[src/rtl/branch_control_sequencer.sv]
// Hardwired control sequencer for fetch and control-transfer instructions
// (branch, jr, jal, nop, halt) with a memory-ready handshake and halt/illegal detection.
module branch_control_sequencer #(
  parameter int              WORD_W  = 32,
  parameter int              ALU_W   = 4,
  parameter logic [ALU_W-1:0] ALU_ADD = 4'd2,
  parameter int              CNT_W   = 16,
  parameter logic [4:0]      OP_BR   = 5'b10010,
  parameter logic [4:0]      OP_JAL  = 5'b10011,
  parameter logic [4:0]      OP_JR   = 5'b10100,
  parameter logic [4:0]      OP_NOP  = 5'b11010,
  parameter logic [4:0]      OP_HALT = 5'b11011
) (
  input  logic              Clock,
  input  logic              Clear,
  input  logic              mem_ready,
  input  logic [WORD_W-1:0] ir,
  input  logic              con_ff,
  output logic              PCout,
  output logic              MDRout,
  output logic              Zlowout,
  output logic              Rout,
  output logic              MARin,
  output logic              MDRin,
  output logic              IRin,
  output logic              Yin,
  output logic              Zlowin,
  output logic              PCin,
  output logic              Rin,
  output logic              IncPC,
  output logic              Read,
  output logic              Gra,
  output logic              Cout,
  output logic              con_in,
  output logic              R15_enable,
  output logic [ALU_W-1:0]  CONTROL,
  output logic [3:0]        state,
  output logic              halted,
  output logic              illegal,
  output logic [CNT_W-1:0]  instr_count
);

  typedef enum logic [3:0] {
    RST = 4'd0, T0 = 4'd1, T1 = 4'd2, T2 = 4'd3, T3 = 4'd4,
    T4 = 4'd5, T5 = 4'd6, T6 = 4'd7, HALT = 4'd8, ILL = 4'd9
  } state_e;

  typedef enum logic [2:0] {K_BR, K_JAL, K_JR, K_NOP, K_HALT, K_ILL} kind_e;

  typedef struct packed {
    logic pcOut, mdrOut, zlowOut, rOut, marIn, mdrIn, irIn, yIn, zlowIn;
    logic pcIn, rIn, incPc, read, gra, cOut, conIn, r15Enable;
  } strobes_t;

  state_e           state_q;
  kind_e            kind_q;
  strobes_t         strobe_q;
  logic [ALU_W-1:0] control_q;
  logic             halted_q;
  logic             illegal_q;
  logic [CNT_W-1:0] count_q;

  logic [4:0] opcode;
  logic       unused_ir;
  assign opcode    = ir[WORD_W-1 -: 5];
  assign unused_ir = ^ir[WORD_W-6:0];

  function automatic kind_e decodeOp(input logic [4:0] op);
    if (op == OP_BR)        return K_BR;
    else if (op == OP_JAL)  return K_JAL;
    else if (op == OP_JR)   return K_JR;
    else if (op == OP_NOP)  return K_NOP;
    else if (op == OP_HALT) return K_HALT;
    else                    return K_ILL;
  endfunction

  function automatic strobes_t fetchStrobes();
    strobes_t s;
    s        = '0;
    s.pcOut  = 1'b1;
    s.marIn  = 1'b1;
    s.incPc  = 1'b1;
    s.zlowIn = 1'b1;
    return s;
  endfunction

  // Outputs are registered: each branch loads the strobes of the state being entered.
  always_ff @(posedge Clock or posedge Clear) begin
    if (Clear) begin
      state_q   <= RST;
      kind_q    <= K_NOP;
      strobe_q  <= '0;
      control_q <= '0;
      halted_q  <= 1'b0;
      illegal_q <= 1'b0;
      count_q   <= '0;
    end else begin
      strobe_q  <= '0;
      control_q <= '0;
      case (state_q)
        RST: begin
          state_q  <= T0;
          strobe_q <= fetchStrobes();
        end
        T0: begin
          state_q          <= T1;
          strobe_q.zlowOut <= 1'b1;
          strobe_q.pcIn    <= 1'b1;
          strobe_q.read    <= 1'b1;
          strobe_q.mdrIn   <= 1'b1;
        end
        T1: begin
          if (mem_ready) begin
            state_q         <= T2;
            strobe_q.mdrOut <= 1'b1;
            strobe_q.irIn   <= 1'b1;
          end else begin
            // Waiting for memory: keep the read going but never reload PC twice.
            strobe_q.zlowOut <= 1'b1;
            strobe_q.read    <= 1'b1;
            strobe_q.mdrIn   <= 1'b1;
          end
        end
        T2: begin
          state_q <= T3;
          kind_q  <= decodeOp(opcode);
          case (decodeOp(opcode))
            K_BR: begin
              strobe_q.gra   <= 1'b1;
              strobe_q.rOut  <= 1'b1;
              strobe_q.conIn <= 1'b1;
            end
            K_JR: begin
              strobe_q.gra  <= 1'b1;
              strobe_q.rOut <= 1'b1;
              strobe_q.pcIn <= 1'b1;
            end
            K_JAL: begin
              strobe_q.pcOut     <= 1'b1;
              strobe_q.r15Enable <= 1'b1;
              strobe_q.rIn       <= 1'b1;
            end
            default: ;
          endcase
        end
        T3: begin
          case (kind_q)
            K_BR: begin
              state_q        <= T4;
              strobe_q.pcOut <= 1'b1;
              strobe_q.yIn   <= 1'b1;
            end
            K_JAL: begin
              state_q       <= T4;
              strobe_q.gra  <= 1'b1;
              strobe_q.rOut <= 1'b1;
              strobe_q.pcIn <= 1'b1;
            end
            K_HALT: begin
              state_q  <= HALT;
              halted_q <= 1'b1;
            end
            K_ILL: begin
              state_q   <= ILL;
              illegal_q <= 1'b1;
            end
            default: begin
              state_q  <= T0;
              strobe_q <= fetchStrobes();
              count_q  <= count_q + 1'b1;
            end
          endcase
        end
        T4: begin
          if (kind_q == K_BR) begin
            state_q         <= T5;
            strobe_q.cOut   <= 1'b1;
            strobe_q.zlowIn <= 1'b1;
            control_q       <= ALU_ADD;
          end else begin
            state_q  <= T0;
            strobe_q <= fetchStrobes();
            count_q  <= count_q + 1'b1;
          end
        end
        T5: begin
          state_q          <= T6;
          strobe_q.zlowOut <= 1'b1;
          strobe_q.pcIn    <= con_ff;
        end
        T6: begin
          state_q  <= T0;
          strobe_q <= fetchStrobes();
          count_q  <= count_q + 1'b1;
        end
        HALT:    state_q <= HALT;
        ILL:     state_q <= ILL;
        default: state_q <= RST;
      endcase
    end
  end

  assign PCout       = strobe_q.pcOut;
  assign MDRout      = strobe_q.mdrOut;
  assign Zlowout     = strobe_q.zlowOut;
  assign Rout        = strobe_q.rOut;
  assign MARin       = strobe_q.marIn;
  assign MDRin       = strobe_q.mdrIn;
  assign IRin        = strobe_q.irIn;
  assign Yin         = strobe_q.yIn;
  assign Zlowin      = strobe_q.zlowIn;
  assign PCin        = strobe_q.pcIn;
  assign Rin         = strobe_q.rIn;
  assign IncPC       = strobe_q.incPc;
  assign Read        = strobe_q.read;
  assign Gra         = strobe_q.gra;
  assign Cout        = strobe_q.cOut;
  assign con_in      = strobe_q.conIn;
  assign R15_enable  = strobe_q.r15Enable;
  assign CONTROL     = control_q;
  assign state       = state_q;
  assign halted      = halted_q;
  assign illegal     = illegal_q;
  assign instr_count = count_q;

endmodule

[config.mk]
export PLATFORM = ihp-sg13g2
export DESIGN_NAME = branch_control_sequencer
export DESIGN_NICKNAME = d
export VERILOG_FILES = /design/src/rtl/branch_control_sequencer.sv
export SDC_FILE = /design/constraint.sdc
export NUM_CORES = 1
export LEC_CHECK = 0
export ABC_AREA = 1
export BUFFER_PORTS_ARGS = -buffer_cell sg13g2_buf_4
export CAP_MARGIN = 20
export CORE_MARGIN = 24
export CORE_UTILIZATION = 34
export DETAILED_ROUTE_END_ITERATION = 12
export HOLD_SLACK_MARGIN = 0.1
export SYNTH_ARGS = -nofsm -noshare
export SYNTH_HDL_FRONTEND = slang
export SYNTH_SLANG_ARGS = --single-unit
export TNS_END_PERCENT = 30
[constraint.sdc]
create_clock -name Clock -period 1.6 [get_ports Clock]
set_input_delay 0.08 -clock Clock [delete_from_list [all_inputs] [get_ports Clock]]
set_output_delay 0.08 -clock Clock [all_outputs]
set_load 0.03 [all_outputs]
## Word-level counts from Yosys, hierarchy flattened

Cells that the tools add are included.

| storage, ports and cells | value |
|---|---|
| flip-flop bits (word level) | 46 |
| bits of input ports | 36 |
| output and inout bits | 43 |

| operators by class | value |
|---|---|
| reductions and logical operators | 13 |
| mux-type cells | 44 |
| add/sub/neg operators | 1 |
| equality and inequality tests | 22 |

Operator list:

| kind | number |
|---|---|
| $pmux W16 S3 | 1 |
| $pmux W4 S9 | 1 |
| $mux W16 | 2 |
| $eq A5 B5 Y1 const B | 5 |
| $mux W3 | 8 |
| $pmux W1 S3 | 7 |
| $add A16 B1 Y16 const B | 1 |
| $eq A4 B3 Y1 const B | 4 |
| $mux W1 | 12 |
| $pmux W1 S4 | 3 |
| $pmux W4 S3 | 1 |
| $eq A4 B2 Y1 const B | 2 |
| $eq A4 B4 Y1 const B | 2 |
| $mux W2 | 4 |
| $mux W8 | 1 |
| $reduce_or A2 Y1 | 4 |
| $eq A3 B1 Y1 const B | 2 |
| $eq A3 B3 Y1 const B | 2 |
| $logic_not A3 Y1 | 2 |
| $ne A2 B2 Y1 const B | 3 |
| $pmux W2 S3 | 1 |
| $pmux W1 S5 | 1 |
| $eq A4 B1 Y1 const B | 1 |
| $logic_not A4 Y1 | 1 |
| other kinds (8) | 9 |

## Depth between registers and ports, before layout

Gate-level depths: netlist of the first run.

| logic depth | value |
|---|---|
| depth after elaboration | 11 |
| depth in mapped cells | 12 |
| depth with buffers taken out | 12 |

## Worst setup path before layout of the first run

Ideal clock, no wire load.

| timing | value |
|---|---|
| path kind | reg2reg |
| start point | register state_q[2] (netlist: state[2]) |
| end point | register count_q[15] (netlist: instr_count[15]) |
| required time | 1.482 ns |
| data arrival time | 1.352 ns |
| buffers on the path | 0 |
| clock period less this slack | 1.470 ns |
| path slack | 0.130 ns |
| cell stages (with the launch flop) | 13 |
| path through | dfrbpq_1 > inv_4 > nor2_2 > inv_2 > nor2_2 > nand2_2 > nor2_2 > nand4_1 > nor2_2 > nand3_1 > nor2b_2 > nand3_1 > nand2_1 |

| on the way | value |
|---|---|
| cells in the longest elaborated chain, start to end | 3 |
| elaborated cells on any way between the ends | 8 |
| classes of those cells | eq/ne: 5; mux: 1; reduce/logical: 2 |

Ends and longest elaborated chain:

| what | RTL line | source |
|---|---|---|
| start: declaration | 55 | `state_e state_q;` |
| start signal: assignment | 90 | `state_q <= RST;` |
| start signal: assignment | 102 | `state_q <= T0;` |
| start signal: assignment | 106 | `state_q <= T1;` |
| $eq A4 B3 Y1 | 100 | `case (state_q)` |
| $ne A2 B2 Y1 (no line) / $reduce_bool A3 Y1 (equally long branches) | - |  |
| $reduce_and A3 Y1 (no line) | - |  |
| end signal: assignment | 170 | `count_q <= count_q + 1'b1;` |
| end signal: assignment | 183 | `count_q <= count_q + 1'b1;` |
| end signal: assignment | 194 | `count_q <= count_q + 1'b1;` |
| end: declaration | 61 | `logic [CNT_W-1:0] count_q;` |

Parallel ways exist; a longest one is shown, timed or not.
A chain may end at the register's enable or synchronous reset.

## Final worst setup path of the first run

| timing | value |
|---|---|
| start point | register count_q[1] (netlist: instr_count[1]) |
| end point | register count_q[15] (netlist: instr_count[15]) |

| on the way | value |
|---|---|
| cells in the longest elaborated chain, start to end | 3 |
| elaborated cells on any way between the ends | 4 |
| classes of those cells | add/sub: 1; mux: 3 |

Ends and longest elaborated chain:

| what | RTL line |
|---|---|
| $add A16 B1 Y16 * | 170, 183, 194 |
| $mux W16 (on tied branches) | 175, 147 |
| $pmux W16 S3 * | 100 |

Mark *: on every way between the ends. The rest lies on a longest branch, timed or not. The select of a mux whose other input is x is not followed.

==> results of run 1 <==
==> power groups by stage <==
| stage | combinational, mW | sequential (mW) | clock (mW) |
|---|---|---|---|
| floorplan | 0.362 | 1.88 | 0 |
| global placement | 0.894 | 1.72 | 0 |
| detailed placement | 0.905 | 1.73 | 0 |
| CTS | 0.912 | 1.71 | 0.422 |
| global route | 0.977 | 1.73 | 0.456 |
| finish | 0.889 | 1.71 | 0.408 |
==> how the worst max path moves through the flow <==
stage | from | to | slack [ns] | depth (start not counted)
6_report | instr_count[1]$_DFFE_PP0P_ | instr_count[15]$_DFFE_PP0P_ | 0.23 | 11
5_1_grt | instr_count[1]$_DFFE_PP0P_ | instr_count[14]$_DFFE_PP0P_ | 0.05 | 10
4_1_cts | instr_count[1]$_DFFE_PP0P_ | instr_count[15]$_DFFE_PP0P_ | 0.14 | 10
3_5_place_dp | instr_count[1]$_DFFE_PP0P_ | instr_count[15]$_DFFE_PP0P_ | 0.16 | 10
3_3_place_gp | instr_count[1]$_DFFE_PP0P_ | instr_count[15]$_DFFE_PP0P_ | 0.19 | 10
2_1_floorplan | state[2]$_DFFE_PP0P_ | instr_count[15]$_DFFE_PP0P_ | 0.13 | 12
==> Yosys cell counts, drive strengths merged <==
cell,number
inv,26
xor2,5
xnor2,6
dfrbpq,37
nand4,4
nor2,21
nand2b,4
buf,9
and3,2
nand2,24
nand3,17
nor2b,7
o21ai,6
a22oi,1
a21o,1
nor3,5
tielo,1
nand3b,1
a21oi,5
==> cell type report <==
| cell class | instances | area [um^2] |
|---|---|---|
| clock buffer | 9 | 130.6 |
| sequential | 37 | 1813 |
| tie | 3 | 21.77 |
| inverter | 26 | 148.8 |
| multi-input combinational | 109 | 1023 |
| fill | 515 | 4587 |
| clock inverter | 3 | 16.33 |
| timing repair buffer | 60 | 838.3 |
==> cell families after synthesis <==
logic type | synth area share (%)
xor gates and xnor gates | 5.223
and+or+nand+nor | 24.21
other | 0.2374
DFF | 59.29
AOI/OAI and AO/OA | 4.034
buffers and inverters | 7.003
==> metrics by stage <==
stage / power [mW] / hold slack (ns) / instance area (um^2)
final: 3.004 / 0.1201 / 3992
after global routing: 3.166 / 0.1048 / 3992
after detailed placement: 2.630 / 0.2653 / 3770
after CTS: 3.045 / 0.1062 / 3983
after global placement: 2.617 / 0.2657 / 3770
after floorplan: 2.237 / 0.1800 / 3072
==> repair_timing <==
action / 4_1_cts / 5_1_grt
hold endpoints to repair: 3 / 0
hold buffers: 4 / 0
gates resized for setup: 0 / 0
endpoints found under the setup margin: 0 / 2
setup buffers: 0 / 1
==> cell usage in the layout, fill, tap and decap left out, types with 2 or more instances in the layout <==
cell	instances
a21oi_1	5
and3_1	2
buf_1	6
buf_4	57
dfrbpq_1	37
dlygate4sd3_1	4
inv_1	27
nand2_1	23
nand2b_1	4
nand3_1	17
nand4_1	4
nor2_1	17
nor2_2	4
nor2b_1	5
nor2b_2	2
nor3_1	4
o21ai_1	6
tielo	3
xnor2_1	6
xor2_1	5
==> metal layers <==
layer / up-vias / wire length (um) / share of wire, %
Metal1: 727 / - / -
Metal2: 510 / 3096 / 56
Metal3: 8 / 2417 / 44
Metal4: 0 / 32 / 0.58
Metal5: - / 0 / 0
==> worst max-delay path, stage by stage (launching register included) <==
cell,delay [ns]
dfrbpq_1,0.22
nand2_1,0.08
nor2b_2,0.08
nand3_1,0.11
nor2b_1,0.12
nand4_1,0.11
buf_2,0.12
nor2_2,0.07
nand3_1,0.13
nor2b_2,0.09
nand3_1,0.08
nand2_1,0.04
==> state kept, by name, indices dropped and copies added, names as in the netlist <==
| name | count |
|---|---|
| R15_enable | 1 |
| instr_count | 16 |
| MDRin | 1 |
| Zlowin | 1 |
| Gra | 1 |
| Yin | 1 |
| halted | 1 |
| kind_q | 3 |
| illegal | 1 |
| IncPC | 1 |
| PCout | 1 |
| con_in | 1 |
| state | 4 |
| CONTROL | 1 |
| Zlowout | 1 |
| IRin | 1 |
| PCin | 1 |
==> results.sh, run 1 <==
export IMPL_die_w_um=142.8
export IMPL_hold_start="ir[27]"
export IMPL_finalCriticalPeriod_ns=1.374
export IMPL_vias=1245
export IMPL_synth_cell_types=25
export IMPL_combPwrFrac_pct=29.6
export IMPL_cts_sinks=37
export IMPL_critical_path_class="reg2reg"
export IMPL_antenna_found_initial=0
export IMPL_setup_viol=0
export IMPL_p_sw_share_pct=27.46
export IMPL_drv_fanout=0
export IMPL_cts_buffers=9
export IMPL_start_util_pct=35.64
export IMPL_p_seq_share_pct=56.8
export IMPL_holdPathStages=3
export IMPL_globalplace_congestion=0.4953
export IMPL_die_area_um2=20400
export IMPL_dr_first_iter_drc_count=41
export IMPL_syn_area_um2=3057
export IMPL_final_hold_violation_count=0
export IMPL_hp_class="in2reg"
export IMPL_yosysWarnings=1
export IMPL_clockPowerShare_pct=13.6
export IMPL_root_buffer="buf_4"
export IMPL_busiest_layer="Metal2"
export IMPL_syn_instance_count=182
export IMPL_p_leak_nw=312.0
export IMPL_internal_power_mw=2.179
export IMPL_firstDrtPassIters=4
export IMPL_ant_nets=0
export IMPL_place_ws_ns=0.1602
export IMPL_cts_tree="built"
export IMPL_finClkSkew_ns=0.001828
export IMPL_setup_ws_ns=0.2263
export IMPL_drc=0
export IMPL_cp_max_fo=4
export IMPL_min_period_over_period_pct=85.86
export IMPL_clkSlewWorstSetupHoldPaths_ns=0.04
export IMPL_io_pins=79
export IMPL_synth_seq_cells=37
export IMPL_drive_gt1_share_pct=27.94
export IMPL_ys_seq_area_share_pct=59.29
export IMPL_relSlewSlack_pct=90.76
export IMPL_syn_avg_cell_area_um2=16.80
export IMPL_synthTopCellsByArea="dfrbpq_1 59%, nand2_1 5.5%, nand3_1 5.0%"
export IMPL_dp_hpwl_um=4554
export IMPL_wl_per_cell_um=22.45
export IMPL_core_area_um2=8578
export IMPL_maxSlewViolCount=0
export IMPL_grt_max_degree=9
export IMPL_vdd_drop_max_mv=7.142
export IMPL_routed_wl_um=5546
export IMPL_via_per_inst=5.040
export IMPL_status="finished clean"
export IMPL_finalNonFillerCells=247
export IMPL_grtUsagemetal4_pct=0
export IMPL_antenna_cells=0
export IMPL_fin_tns_setup_ns=0
export IMPL_worst_hold_path_endpoint="con_in$_DFF_PP0_"
export IMPL_grt_pass1_wl_um=8460
export IMPL_track_usage_pct=3.971
export IMPL_metal3_usage_pct=6.265
export IMPL_clock_latency_ns=0.22
export IMPL_overflow=0
export IMPL_placed_cells=230
export IMPL_final_util_pct=46.53
export IMPL_grt_util_metal2_pct=10.06
export IMPL_portBuffers=48
export IMPL_critical_path_endpoint_type="flip-flop"
export IMPL_required_ns=1.71
export IMPL_rows=24
export IMPL_fmax_ghz=0.7279
export IMPL_die_y_um=142.8
export IMPL_tightestPinTransition_ns=0.2316
export IMPL_ff2ff_path_depth=11
export IMPL_n_tap_cell=0
export IMPL_synth_top_area_cell="dfrbpq_1"
export IMPL_worstPathArrival_ns=1.48
export IMPL_power_density_nw_per_um2=752.5
export IMPL_nNetsFinal=282
export IMPL_grt_setup_unrepaired="false"
export IMPL_r2r_end="instr_count[15]$_DFFE_PP0P_"
export IMPL_cts_buffer_depth=2
export IMPL_r2r_start="instr_count[1]$_DFFE_PP0P_"
export IMPL_yosys_area_top_type_share_pct=59.29
export IMPL_grt_pass1_vias=1300
export IMPL_worstSetupStartpointType="flip-flop"
export IMPL_p_sw_uw=824.7
export IMPL_r2r_slack_ns=0.23
export IMPL_cts_htree_levels=3
export IMPL_syn_to_final_growth_pct=30.56
export IMPL_drv_cap=0
No activity file was read; power rests on OpenSTA's default activity.
==> inputs of run 2 (changes only) <==
--- a/config.mk
+++ b/config.mk
@@ -5,7 +5,6 @@
 export SDC_FILE = /design/constraint.sdc
 export NUM_CORES = 1
 export LEC_CHECK = 0
-export ABC_AREA = 1
 export BUFFER_PORTS_ARGS = -buffer_cell sg13g2_buf_4
 export CAP_MARGIN = 20
 export CORE_MARGIN = 24
==> results.sh, run 2 <==
export IMPL_n_tap_cell=0
export IMPL_routed_wl_um=6717
export IMPL_status="finished clean"
export IMPL_dp_hpwl_um=5263
export IMPL_firstDrtPassIters=4
export IMPL_worstSetupStartpointType="flip-flop"
export IMPL_cts_tree="built"
export IMPL_io_pins=79
export IMPL_vias=1492
export IMPL_finClkSkew_ns=0.005215
export IMPL_required_ns=1.70
export IMPL_synth_cell_types=34
export IMPL_core_area_um2=10000
export IMPL_cp_cell_sequence="buf_1 -> nand2b_2 -> nor3_2 -> nand3_1 -> nor3_1 -> dlygate4sd3_1"
export IMPL_syn_to_final_growth_pct=23.54
export IMPL_drv_cap=0
export IMPL_fillers=619
export IMPL_synth_seq_cells=37
export IMPL_ff2ff_path_depth=6
export IMPL_grt_pass1_wl_um=10310
export IMPL_placed_cells=246
export IMPL_setup_viol=0
export IMPL_maxSlewViolCount=0
export IMPL_synthTopCellsByArea="dfrbpq_1 51%, xor2_1 5.3%, o21ai_1 3.1%"
export IMPL_via_per_inst=5.567
export IMPL_globalplace_congestion=0.5003
export IMPL_yosys_area_top_type_share_pct=51.02
export IMPL_final_common_cell="buf_4"
export IMPL_fin_tns_setup_ns=0
export IMPL_critPathSlowestCell="dlygate4sd3_1"
export IMPL_routed_wl_metal3_um=2929
export IMPL_portBuffers=48
export IMPL_final_hold_violation_count=0
export IMPL_grt_setup_unrepaired="false"
export IMPL_wl_per_cell_um=25.06
export IMPL_cts_sinks=37
export IMPL_drc=0
export IMPL_overflow=0
export IMPL_holdPathStages=4
export IMPL_finalCriticalPeriod_ns=1.427
export IMPL_clkSlewWorstSetupHoldPaths_ns=0.04
export IMPL_hp_class="in2reg"
export IMPL_synth_top_area_cell="dfrbpq_1"
export IMPL_max_stage_delay_ns=0.39
export IMPL_finalNonFillerCells=268
export IMPL_tightestPinTransition_ns=0.3467
export IMPL_cts_htree_levels=3
export IMPL_cts_buffer_depth=2
export IMPL_critical_path_endpoint_type="flip-flop"
export IMPL_die_y_um=150.2
export IMPL_die_w_um=150.2
export IMPL_drv_fanout=0
export IMPL_dr_first_iter_drc_count=85
export IMPL_worstPathArrival_ns=1.53
export IMPL_grt_max_degree=9
export IMPL_vdd_drop_max_mv=3.792
export IMPL_relSlewSlack_pct=86.17
export IMPL_synth_common_cells="37 x dfrbpq_1, 14 x inv_1, 13 x xor2_1, 12 x o21ai_1, 11 x buf_1"
export IMPL_syn_avg_cell_area_um2=17.85
export IMPL_cp_max_fo=7
export IMPL_fmax_ghz=0.7008
export IMPL_final_cell_mix="57 x buf_4, 37 x dfrbpq_1, 20 x buf_1"
export IMPL_drive_gt1_share_pct=25.37
export IMPL_clock_latency_ns=0.22
export IMPL_yosysMostFrequentCell="dfrbpq_1"
export IMPL_track_usage_pct=4.177
export IMPL_p_leak_nw=373.7
export IMPL_grt_pass1_vias=1498
export IMPL_antenna_cells=0
export IMPL_antenna_found_initial=0
export IMPL_die_area_um2=22570
export IMPL_power_density_nw_per_um2=745.5
export IMPL_nNetsFinal=303
export IMPL_yosysWarnings=1
export IMPL_syn_area_um2=3553
export IMPL_wl_metal2_um=3743
export IMPL_syn_instance_count=199
export IMPL_largest_reg_flops=16
export IMPL_ys_seq_area_share_pct=51.02
export IMPL_ant_nets=0
export IMPL_min_period_over_period_pct=89.18
export IMPL_wl_metal4_um=44
export IMPL_cts_buffers=9
export IMPL_cts_resized_gates=0
export IMPL_start_util_pct=35.52
export IMPL_synth_ff_type="dfrbpq_1"
export IMPL_critical_path_class="reg2reg"
export IMPL_root_buffer="buf_4"
export IMPL_rows=26
-- run 2: what timing repair did --
item | CTS | global route
hold buffers | 4 | 1
setup buffers | 0 | 5
hold endpoints to repair | 4 | 1
endpoints found under the setup margin | 0 | 1
-- run 2: logic make-up (layout without fill, tap and decap cells) --
logic type                count (synthesis)  in the layout  share of synthesized area [%]
other                                     1              3                         0.2043
muxes                                     2              2                          1.021
buffers and inverters                    34            101                          9.602
and+or+nand+nor                          85             85                          24.82
xor gates and xnor gates                 18             18                          7.355
DFF                                      37             37                          51.02
AOI/OAI and AO/OA                        22             22                          5.972
-- run 2: final cells by class --
| cell class | count | area [um^2] | share of cell area, % |
|---|---|---|---|
| Clock inverter | 3 | 16.33 | 0.3721 |
| Clock buffer | 9 | 130.6 | 2.976 |
| Sequential cell | 37 | 1813 | 41.30 |
| Tie cell | 3 | 21.77 | 0.4961 |
| Multi-Input combinational cell | 127 | 1392 | 31.71 |
| Timing Repair Buffer | 74 | 932.6 | 21.25 |
| Inverter | 15 | 83.46 | 1.902 |
-- run 2: path summary, 6_finish.rpt --
kind	end	start	slack, ns
worst max-delay path	con_in$_DFF_PP0_	state[0]$_DFFE_PP0P_	0.17
worst min-delay path	kind_q[2]$_DFFE_PP0P_	ir[31]	0.15
worst max register to register	con_in$_DFF_PP0_	state[0]$_DFFE_PP0P_	0.17
worst min register to register	instr_count[15]$_DFFE_PP0P_	instr_count[15]$_DFFE_PP0P_	0.29
max in group asynchronous	Yin$_DFF_PP0_	Clear	0.96
min in group asynchronous	instr_count[5]$_DFFE_PP0P_	Clear	0.18
-- run 2: through the flow --
step                power, mW  area (um^2)  hold WS [ns]  setup WS [ns]  utilization (%)
global route            3.460         4389        0.1532        0.03100            43.89
finish                  3.272         4389        0.1482         0.1731            43.89
floorplan               2.513         3567        0.1387         0.5144                -
detailed placement      2.863         4124        0.2460         0.3768            41.24
CTS                     3.292         4336        0.1034        0.09549            43.36
global placement        2.852         4124        0.2390         0.4016            41.24
-- run 2: worst max-delay path, delay by kind of cell (launching register included) --
kind                   cells  cell delay [ns]
and+or+nand+nor            4             0.54
buffers and inverters      2             0.56
DFF                        1             0.22
-- run 2: power breakdown --
group          switching (mW)  internal (mW)  total [mW]
logic                   0.615          0.494        1.11
clock network           0.206          0.211       0.418
registers               0.153           1.59        1.74
total                   0.975           2.30        3.27
-- run 2: layer usage --
layer	share of wire, %	global-route usage (%)
Metal3	44	6.649
Metal5	0	0
Metal2	56	10.50
Metal4	0.66	0
==> inputs of run 3 (changes only) <==
--- a/config.mk
+++ b/config.mk
@@ -11,6 +11,7 @@
 export CORE_UTILIZATION = 34
 export DETAILED_ROUTE_END_ITERATION = 12
 export HOLD_SLACK_MARGIN = 0.1
+export PLACE_DENSITY = 0.64
 export SYNTH_ARGS = -nofsm -noshare
 export SYNTH_HDL_FRONTEND = slang
 export SYNTH_SLANG_ARGS = --single-unit
==> results.sh, run 3 (same netlist as run 2, synthesis figures left out) <==
export IMPL_status="finished clean"
export IMPL_fillers=619
export IMPL_ant_nets=0
export IMPL_fin_tns_setup_ns=0
export IMPL_p_leak_nw=376.2
export IMPL_antenna_cells=0
export IMPL_drc=0
export IMPL_critical_path_class="reg2reg"
export IMPL_dp_hpwl_um=5178
export IMPL_clock_latency_ns=0.22
export IMPL_final_hold_violation_count=0
export IMPL_start_util_pct=35.52
export IMPL_cts_buffers=9
export IMPL_overflow=0
export IMPL_worstPathArrival_ns=1.50
export IMPL_grt_pass1_vias=1529
export IMPL_die_y_um=150.2
export IMPL_cts_tree="built"
export IMPL_cts_htree_levels=3
export IMPL_drive_gt1_share_pct=25.19
export IMPL_via_per_inst=5.737
export IMPL_die_area_um2=22570
export IMPL_setup_viol=0
export IMPL_relSlewSlack_pct=86.21
export IMPL_total_power_mw=3.268
export IMPL_multi_input_area_um2=1392
export IMPL_maxSlewViolCount=0
export IMPL_cts_resized_gates=0
export IMPL_power_density_nw_per_um2=747.3
export IMPL_cts_buffer_depth=2
export IMPL_track_usage_pct=4.078
export IMPL_critical_path_endpoint_type="flip-flop"
export IMPL_vias=1526
export IMPL_grt_pass1_wl_um=9972
export IMPL_final_common_cell="buf_4"
export IMPL_nNetsFinal=301
export IMPL_hp_class="in2async"
export IMPL_rows=26
export IMPL_min_period_over_period_pct=87.39
export IMPL_routed_wl_um=6636
export IMPL_required_ns=1.70
export IMPL_grt_max_degree=9
export IMPL_routed_wl_metal3_um=2960
export IMPL_io_pins=79
export IMPL_wl_metal2_um=3537
export IMPL_drv_cap=0
export IMPL_fin_hold_ws_ns=0.1444
export IMPL_tightestPinTransition_ns=0.3458
export IMPL_root_buffer="buf_4"
export IMPL_top_layer_used="Metal4"
export IMPL_clkSlewWorstSetupHoldPaths_ns=0.04
export IMPL_cp_max_fo=6
export IMPL_finalCriticalPeriod_ns=1.398
export IMPL_grt_setup_unrepaired="false"
export IMPL_regArea_um2=1813
export IMPL_vdd_drop_max_mv=8.093
export IMPL_worstSetupStartpointType="flip-flop"
export IMPL_n_tap_cell=0
export IMPL_syn_to_final_growth_pct=23.08
export IMPL_largest_reg_flops=16
export IMPL_firstDrtPassIters=4
export IMPL_portBuffers=48
export IMPL_finClkSkew_ns=0.005200
export IMPL_antenna_found_initial=0
export IMPL_cts_sinks=37
export IMPL_wl_per_cell_um=24.95
export IMPL_die_w_um=150.2
export IMPL_wl_metal4_um=139
export IMPL_drv_fanout=0
export IMPL_fmax_ghz=0.7152
export IMPL_final_cell_mix="57 x buf_4, 37 x dfrbpq_1, 19 x buf_1"
export IMPL_core_area_um2=10000
export IMPL_globalplace_congestion=0.4887
export IMPL_dr_first_iter_drc_count=101
==> run 3: cell count changes in the layout (fill, tap and decap cells not counted) <==
cell   before  now
buf_1      20   19
buf_2       1    0
==> run 3: worst max-delay path: stages (launching register included) <==
cell and delay [ns]:
dfrbpq_1 0.24, buf_1 0.16, nand2b_2 0.11, nor3_2 0.15, nand3_1 0.13, nor3_1 0.10
dlygate4sd3_1 0.39
==> run 3: cell type report <==
type,instances,area share [%]
Tie cell,3,0.4979
Clock buffer,9,2.988
Timing Repair Buffer,72,20.95
Multi-Input combinational cell,127,31.83
Sequential cell,37,41.45
Inverter,15,1.909
Clock inverter,3,0.3734
==> run 3: metrics by stage <==
step	worst slack [ns]	instances	area, um^2	util [%]
3_3_place_gp	0.4381	246	4122	41.22
5_1_grt	0.1172	266	4373	43.72
6_report	0.2018	266	4373	43.72
4_1_cts	0.08591	262	4335	43.34
2_1_floorplan	0.5144	201	3567	-
3_5_place_dp	0.4304	246	4122	41.22
==> run 3: worst paths after layout <==
path | depth (start not counted) | end | startpoint | slack, ns
max | 6 | con_in$_DFF_PP0_ | state[0]$_DFFE_PP0P_ | 0.20
min | 2 | instr_count[11]$_DFFE_PP0P_ | Clear | 0.14
max reg2reg | 6 | con_in$_DFF_PP0_ | state[0]$_DFFE_PP0P_ | 0.20
min reg2reg | 1 | instr_count[15]$_DFFE_PP0P_ | instr_count[15]$_DFFE_PP0P_ | 0.28
max in group asynchronous | 4 | Yin$_DFF_PP0_ | Clear | 1.03
min in group Clock | 4 | R15_enable$_DFF_PP0_ | ir[31] | 0.15
==> run 3: power breakdown <==
group	switching (mW)	internal, mW
Clock	0.211	0.212
Sequential	0.147	1.59
Combinational	0.619	0.487
==> run 3: per-layer routing <==
metal	up-vias	track usage, %
Metal5	-	0
Metal4	0	0
Metal3	29	6.458
Metal2	665	10.29
Metal1	832	-
==> run 3: repair_timing <==
action | 4_1_cts | 5_1_grt
endpoints found under the setup margin | 0 | 1
hold endpoints to repair | 4 | 1
setup buffers | 0 | 3
hold buffers | 4 | 1
